===== src/rtl/nonce_sweep_ctrl.sv =====
// Nonce sweep controller: walks a nonce range through a SHA-256 accelerator,
// compares each final digest to the job target and reports hit/exhausted/abort/timeout.
module nonce_sweep_ctrl #(
    parameter int unsigned NONCE_W     = 32,
    parameter int unsigned DIGEST_W    = 256,
    parameter int unsigned TIMEOUT_CYC = 1024
) (
    input  logic                clk,
    input  logic                rst,
    input  logic                job_valid,
    output logic                job_ready,
    input  logic [NONCE_W-1:0]  job_first,
    input  logic [NONCE_W-1:0]  job_last,
    input  logic [DIGEST_W-1:0] job_target,
    input  logic                abort,
    output logic                hash_start,
    input  logic                hash_done,
    input  logic                save_hash,
    input  logic [1:0]          msg_sel,
    input  logic [DIGEST_W-1:0] digest,
    output logic [NONCE_W-1:0]  nonce,
    output logic                busy,
    output logic                res_valid,
    input  logic                res_ready,
    output logic                res_found,
    output logic                res_abort,
    output logic                res_tmo,
    output logic [NONCE_W-1:0]  res_nonce,
    output logic [DIGEST_W-1:0] res_digest
);

    localparam int unsigned WD_W = $clog2(TIMEOUT_CYC + 1);

    typedef enum logic [2:0] {
        S_IDLE,
        S_START,
        S_WAIT,
        S_CHECK,
        S_RESP
    } state_t;

    state_t              state_q, state_d;
    logic [NONCE_W-1:0]  nonce_q, nonce_d;
    logic [NONCE_W-1:0]  last_q, last_d;
    logic [DIGEST_W-1:0] target_q, target_d;
    logic [WD_W-1:0]     wdog_q, wdog_d;
    logic                first_wait_q, first_wait_d;
    logic                abort_flag_q, abort_flag_d;
    logic                job_ready_q, job_ready_d;
    logic                hash_start_q, hash_start_d;
    logic                busy_q, busy_d;
    logic                res_valid_q, res_valid_d;
    logic                res_found_q, res_found_d;
    logic                res_abort_q, res_abort_d;
    logic                res_tmo_q, res_tmo_d;
    logic [NONCE_W-1:0]  res_nonce_q, res_nonce_d;
    logic [DIGEST_W-1:0] res_digest_q, res_digest_d;
    logic                hit_c;

    assign job_ready  = job_ready_q;
    assign hash_start = hash_start_q;
    assign nonce      = nonce_q;
    assign busy       = busy_q;
    assign res_valid  = res_valid_q;
    assign res_found  = res_found_q;
    assign res_abort  = res_abort_q;
    assign res_tmo    = res_tmo_q;
    assign res_nonce  = res_nonce_q;
    assign res_digest = res_digest_q;

    assign hit_c = (res_digest_q <= target_q);

    // Next-state and next-output logic; registered outputs follow state_d.
    always_comb begin
        state_d      = state_q;
        nonce_d      = nonce_q;
        last_d       = last_q;
        target_d     = target_q;
        wdog_d       = wdog_q;
        first_wait_d = first_wait_q;
        abort_flag_d = abort_flag_q;
        res_found_d  = res_found_q;
        res_abort_d  = res_abort_q;
        res_tmo_d    = res_tmo_q;
        res_nonce_d  = res_nonce_q;
        res_digest_d = res_digest_q;

        // Abort is sticky while hashing; the in-flight hash still completes.
        if (abort && (state_q == S_START || state_q == S_WAIT || state_q == S_CHECK)) begin
            abort_flag_d = 1'b1;
        end

        case (state_q)
            S_IDLE: begin
                if (job_valid && job_ready_q) begin
                    nonce_d      = job_first;
                    last_d       = job_last;
                    target_d     = job_target;
                    abort_flag_d = 1'b0;
                    state_d      = S_START;
                end
            end
            S_START: begin
                wdog_d       = '0;
                first_wait_d = 1'b1;
                state_d      = S_WAIT;
            end
            S_WAIT: begin
                first_wait_d = 1'b0;
                wdog_d       = wdog_q + WD_W'(1);
                if (save_hash && msg_sel == 2'd2) begin
                    res_digest_d = digest;
                end
                // hash_done may still be high from the previous hash on the first cycle.
                if (hash_done && !first_wait_q) begin
                    state_d = S_CHECK;
                end else if (wdog_d == WD_W'(TIMEOUT_CYC)) begin
                    res_tmo_d   = 1'b1;
                    res_nonce_d = nonce_q;
                    state_d     = S_RESP;
                end
            end
            S_CHECK: begin
                if (hit_c) begin
                    res_found_d = 1'b1;
                    res_nonce_d = nonce_q;
                    state_d     = S_RESP;
                end else if (abort_flag_q || abort) begin
                    res_abort_d = 1'b1;
                    res_nonce_d = nonce_q;
                    state_d     = S_RESP;
                end else if (nonce_q == last_q) begin
                    res_nonce_d = nonce_q;
                    state_d     = S_RESP;
                end else begin
                    nonce_d = nonce_q + NONCE_W'(1);
                    state_d = S_START;
                end
            end
            S_RESP: begin
                if (res_valid_q && res_ready) begin
                    res_found_d = 1'b0;
                    res_abort_d = 1'b0;
                    res_tmo_d   = 1'b0;
                    state_d     = S_IDLE;
                end
            end
            default: state_d = S_IDLE;
        endcase

        job_ready_d  = (state_d == S_IDLE);
        busy_d       = (state_d != S_IDLE);
        hash_start_d = (state_d == S_START);
        res_valid_d  = (state_d == S_RESP);
    end

    always_ff @(posedge clk) begin
        if (rst) begin
            state_q      <= S_IDLE;
            nonce_q      <= '0;
            last_q       <= '0;
            target_q     <= '0;
            wdog_q       <= '0;
            first_wait_q <= 1'b0;
            abort_flag_q <= 1'b0;
            job_ready_q  <= 1'b1;
            hash_start_q <= 1'b0;
            busy_q       <= 1'b0;
            res_valid_q  <= 1'b0;
            res_found_q  <= 1'b0;
            res_abort_q  <= 1'b0;
            res_tmo_q    <= 1'b0;
            res_nonce_q  <= '0;
            res_digest_q <= '0;
        end else begin
            state_q      <= state_d;
            nonce_q      <= nonce_d;
            last_q       <= last_d;
            target_q     <= target_d;
            wdog_q       <= wdog_d;
            first_wait_q <= first_wait_d;
            abort_flag_q <= abort_flag_d;
            job_ready_q  <= job_ready_d;
            hash_start_q <= hash_start_d;
            busy_q       <= busy_d;
            res_valid_q  <= res_valid_d;
            res_found_q  <= res_found_d;
            res_abort_q  <= res_abort_d;
            res_tmo_q    <= res_tmo_d;
            res_nonce_q  <= res_nonce_d;
            res_digest_q <= res_digest_d;
        end
    end

endmodule


===== config.mk =====
export PLATFORM = ihp-sg13g2
export DESIGN_NAME = nonce_sweep_ctrl
export DESIGN_NICKNAME = d
export VERILOG_FILES = /design/src/rtl/nonce_sweep_ctrl.sv
export SDC_FILE = /design/constraint.sdc
export NUM_CORES = 2
export LEC_CHECK = 0
export ABC_CLOCK_PERIOD_IN_PS = 4600
export BUFFER_PORTS_ARGS = -buffer_cell sg13g2_buf_2
export CORE_AREA = 22 22 372 375
export DETAILED_ROUTE_END_ITERATION = 8
export DIE_AREA = 0 0 394 397
export GPL_TIMING_DRIVEN = 0
export PLACE_DENSITY = 0.79
export SLEW_MARGIN = 20
export SYNTH_ARGS = -nofsm -noshare
export SYNTH_HDL_FRONTEND = slang
export SYNTH_SLANG_ARGS = --single-unit
export TNS_END_PERCENT = 5

===== constraint.sdc =====
create_clock -name clk -period 4.6 [get_ports clk]
set_clock_uncertainty 0.1 [all_clocks]
set_input_delay 0.92 -clock clk [delete_from_list [all_inputs] [get_ports clk]]
set_output_delay 0.92 -clock clk [all_outputs]
set_load 0.01 [all_outputs]

==> out/metrics.cfg <==
[worst_setup_path]
cell_depth_of_the_worst_flop_to_flop_path = 17
worstReg2RegEnd = nonce[1]
timing.rr.start = target_q[177]
timing.critical_path.max_delay_family = simple AND/OR/NAND/NOR gates
crit_path_top_delay_cell = sg13g2_nand4_1
path_buf_inv = 6
cp-start-kind = register
cp-startpoint = target_q[177]
cp.required_ps = 4730
timing.critical_path.slowest_cell_delay_ps = 280
endpoint_kind = register
critPathArrivalTime_ps = 3370
reg2reg_setup_slack_ps = 1370
timing_worst_setup_path_type = register to register
critPathMostFrequentCell = sg13g2_buf_4
crit_path_max_fanout = 8
critical_path.cell_chain = buf_4 -> xor2_1 -> nor4_1 -> nand4_1 -> or4_1 -> buf_4 -> nor3_2 -> and3_1 -> o21ai_1 -> and4_1 -> buf_2 -> a221oi_1 -> buf_4 -> buf_8 -> buf_1 -> o21ai_1 -> a21o_1

[timing]
layout_worst_path_cycle_share_pct = 70.31
maxSlewViolCount = 0
achievable-frequency_mhz = 309.2
final.min_clock_period_ps = 3234
timing.final.hold_violations = 0
relative_max_transition_margin_pct = 79.87
postLayoutSetupSlackWorst_ps = 1366
setup-violations-final = 0
rsz0062_at_grt = false
worst-slew-pin-transition_ps = 504.7
worst_hold_slack_ps = 197.7
sum_neg_setup_slack_ps = 0
number_of_max_fanout_violations_in_the_final_report = 1

[min_path]
min-delay-path-class = register to register
min_path_cells = 2
whs_endpoint = target_q[33]
hold_start = target_q[33]

[clock_network]
cts_htree_levels = 4
clock_latency_ps = 340
post_cts_setup_buffer_count = 0
cts_tree = done
cts_num_sinks = 630
clk_transition_reported_paths_ps = 20
cts.hold.buffers_added = 0
numCtsBuffers = 96
clock-root-buffer = sg13g2_buf_16
clk_path_buf_depth = 3
post_cts_resize_count = 0

[cells_and_area]
most-common-layout-cells = sg13g2_nand2_1, sg13g2_buf_2, sg13g2_dfrbpq_1, sg13g2_tiehi, sg13g2_a21oi_1
area_growth_syn_to_layout_pct = 29.91
antenna_cells = 0
final_cell_area_um2 = 81860
sequential_cell_area_um2 = 30860
final_layout_size_suffix_gt1_share_pct = 17.38
layout.cells.most_common = sg13g2_nand2_1
design.final.nets = 6671
multi_input_area_um2 = 28620
filler_cell_count = 6227

[synthesis]
yosys_warnings = 1
synth_simple_gate_area_share_pct = 26.06
synth_compound_area_share_pct = 13.91
synthesis.area_per_instance_um2 = 14.91
mux_cell_area_share_after_synthesis_pct = 1.008
post_synth_num_cell_types = 34
synthXorXnorAreaFrac_pct = 4.446
syn_inst = 4226
post_synth_instance_area_um2 = 63020
post_synthesis_sequential_area_ratio_pct = 48.98
synth_comb_area_leader = simple AND/OR/NAND/NOR gates
synth_seq_cells = 630
ys_dominant_reg_cell = sg13g2_dfrbpq_1

[power_and_ir_drop]
cellPowerDensity_nw_per_um2 = 175.3
p_leak_nw = 3019
vdd_ir_drop_max_mv = 7.335

[outcome]
run_status = finished with violations
failed_checks = max-fanout violations

[die]
fp.dieArea_um2 = 156400
boundaryPins = 912
effective_utilization_at_floorplan_pct = 51.23
tapcell.inserted = 0
design.core.area_um2 = 123000
fp.dieW_um = 394
die_h_um = 397
row_count = 93

[drt]
routedWlPerCell_um = 31.57
drc = 0
drt-pass1-iter-count = 5
wl_metal3_um = 86610
detail-route-antenna-nets = 0
first_iter_violations = 2599
drt-total-wl_um = 192100
wl_metal4_um = 11340
route.vias.total = 35110
wirelength_metal2_um = 93170
drt-vias-per-instance = 5.768

[place]
placed_area_um2 = 77450
place.gp.congestion = 0.6470
port_buffers = 910
detailedPlacementHpwl_um = 161500
dp_worst_setup_slack_ps = 1336

[global_routing]
grt_resource_usage_total_pct = 15.40
grt_antenna_before_repair = 0
global_route_wire_length_before_repair_um = 273100
grt.overflow.total = 0
grt_max_degree = 17
first_global_vias = 34660

[run]
max_cap_viol_count = 0

==> final cells by class <==
class                           instances  area share, %
Multi-Input combinational cell       3127          34.96
Tie cell                              630          5.585
Buffer                                347          3.502
Timing Repair Buffer                 1133          12.06
Sequential cell                       630          37.70
Inverter                              121         0.8046
Clock inverter                          1       0.008866
Clock buffer                           97          5.375
==> worst max path at each step <==
stage | slack (ps) | endpoint | cells after the start
CTS | 1320 | nonce[1] | 17
finish | 1370 | nonce[1] | 17
floorplan | 2350 | nonce[31] | 16
global placement | 1550 | nonce[13] | 16
global route | 1110 | nonce[10] | 16
detailed placement | 1340 | nonce[1] | 17
==> cell usage after synthesis (11+ instances only) <==
master	number	area (µm²)
sg13g2_a21o_1	41	520.7
sg13g2_a21oi_1	621	5634
sg13g2_a221oi_1	69	1002
sg13g2_a22oi_1	26	282.1
sg13g2_and2_1	22	199.6
sg13g2_and3_1	11	139.7
sg13g2_and4_1	20	290.3
sg13g2_buf_1	306	2221
sg13g2_buf_2	21	190.5
sg13g2_dfrbpq_1	630	30860
sg13g2_inv_1	121	658.6
sg13g2_mux2_1	35	635.0
sg13g2_nand2_1	1174	8520
sg13g2_nand2b_1	221	2005
sg13g2_nand3_1	29	263.1
sg13g2_nand3b_1	25	317.5
sg13g2_nand4_1	64	696.7
sg13g2_nor2_1	83	602.4
sg13g2_nor2b_1	204	1851
sg13g2_nor3_1	48	435.5
sg13g2_nor4_1	65	707.6
sg13g2_o21ai_1	146	1325
sg13g2_or2_1	15	136.1
sg13g2_xnor2_1	72	1045
sg13g2_xor2_1	121	1756
==> report_power, final <==
part	switching (mW)	internal, mW
clock	1.68	3.06
combinational	0.979	0.676
sequential	0.138	7.81
==> stage by stage <==
| stage | std cells | power (mW) | utilization, % |
|---|---|---|---|
| after CTS | 6086 | 14.33 | 66.55 |
| after global routing | 6086 | 14.73 | 66.55 |
| final | 6086 | 14.35 | 66.55 |
| after global placement | 5765 | 9.499 | 61.65 |
| after floorplan | 4855 | 8.935 | - |
| after detailed placement | 5988 | 9.620 | 62.97 |
==> layer usage <==
layer	up-vias	part of all wire, %	global-route usage, %
Metal1	17630	-	-
Metal5	-	0.53	0.2520
Metal4	42	5.9	0.8069
Metal3	1389	45	25.05
Metal2	16040	48	36.60
==> flip-flops by register name, summed over array words and instances, names as in the netlist, 3 cells and up <==
register,cells
res_digest,256
target_q,256
last_q,32
nonce,32
res_nonce,32
wdog_q,11
state_q,3
==> tightest hold or removal path: stages (launching register included) <==
cell and delay [ps]:
sg13g2_dfrbpq_1 170, sg13g2_nand2_1 40, sg13g2_a21oi_1 50
==> logic make-up after synthesis <==
logic type,after synthesis
and+or+nand+nor,1996
AOI/OAI and AO/OA,903
DFF,630
buffers and inverters,468
xor gates and xnor gates,193
muxes,35
other,1
No activity file was read; power rests on OpenSTA's default activity.
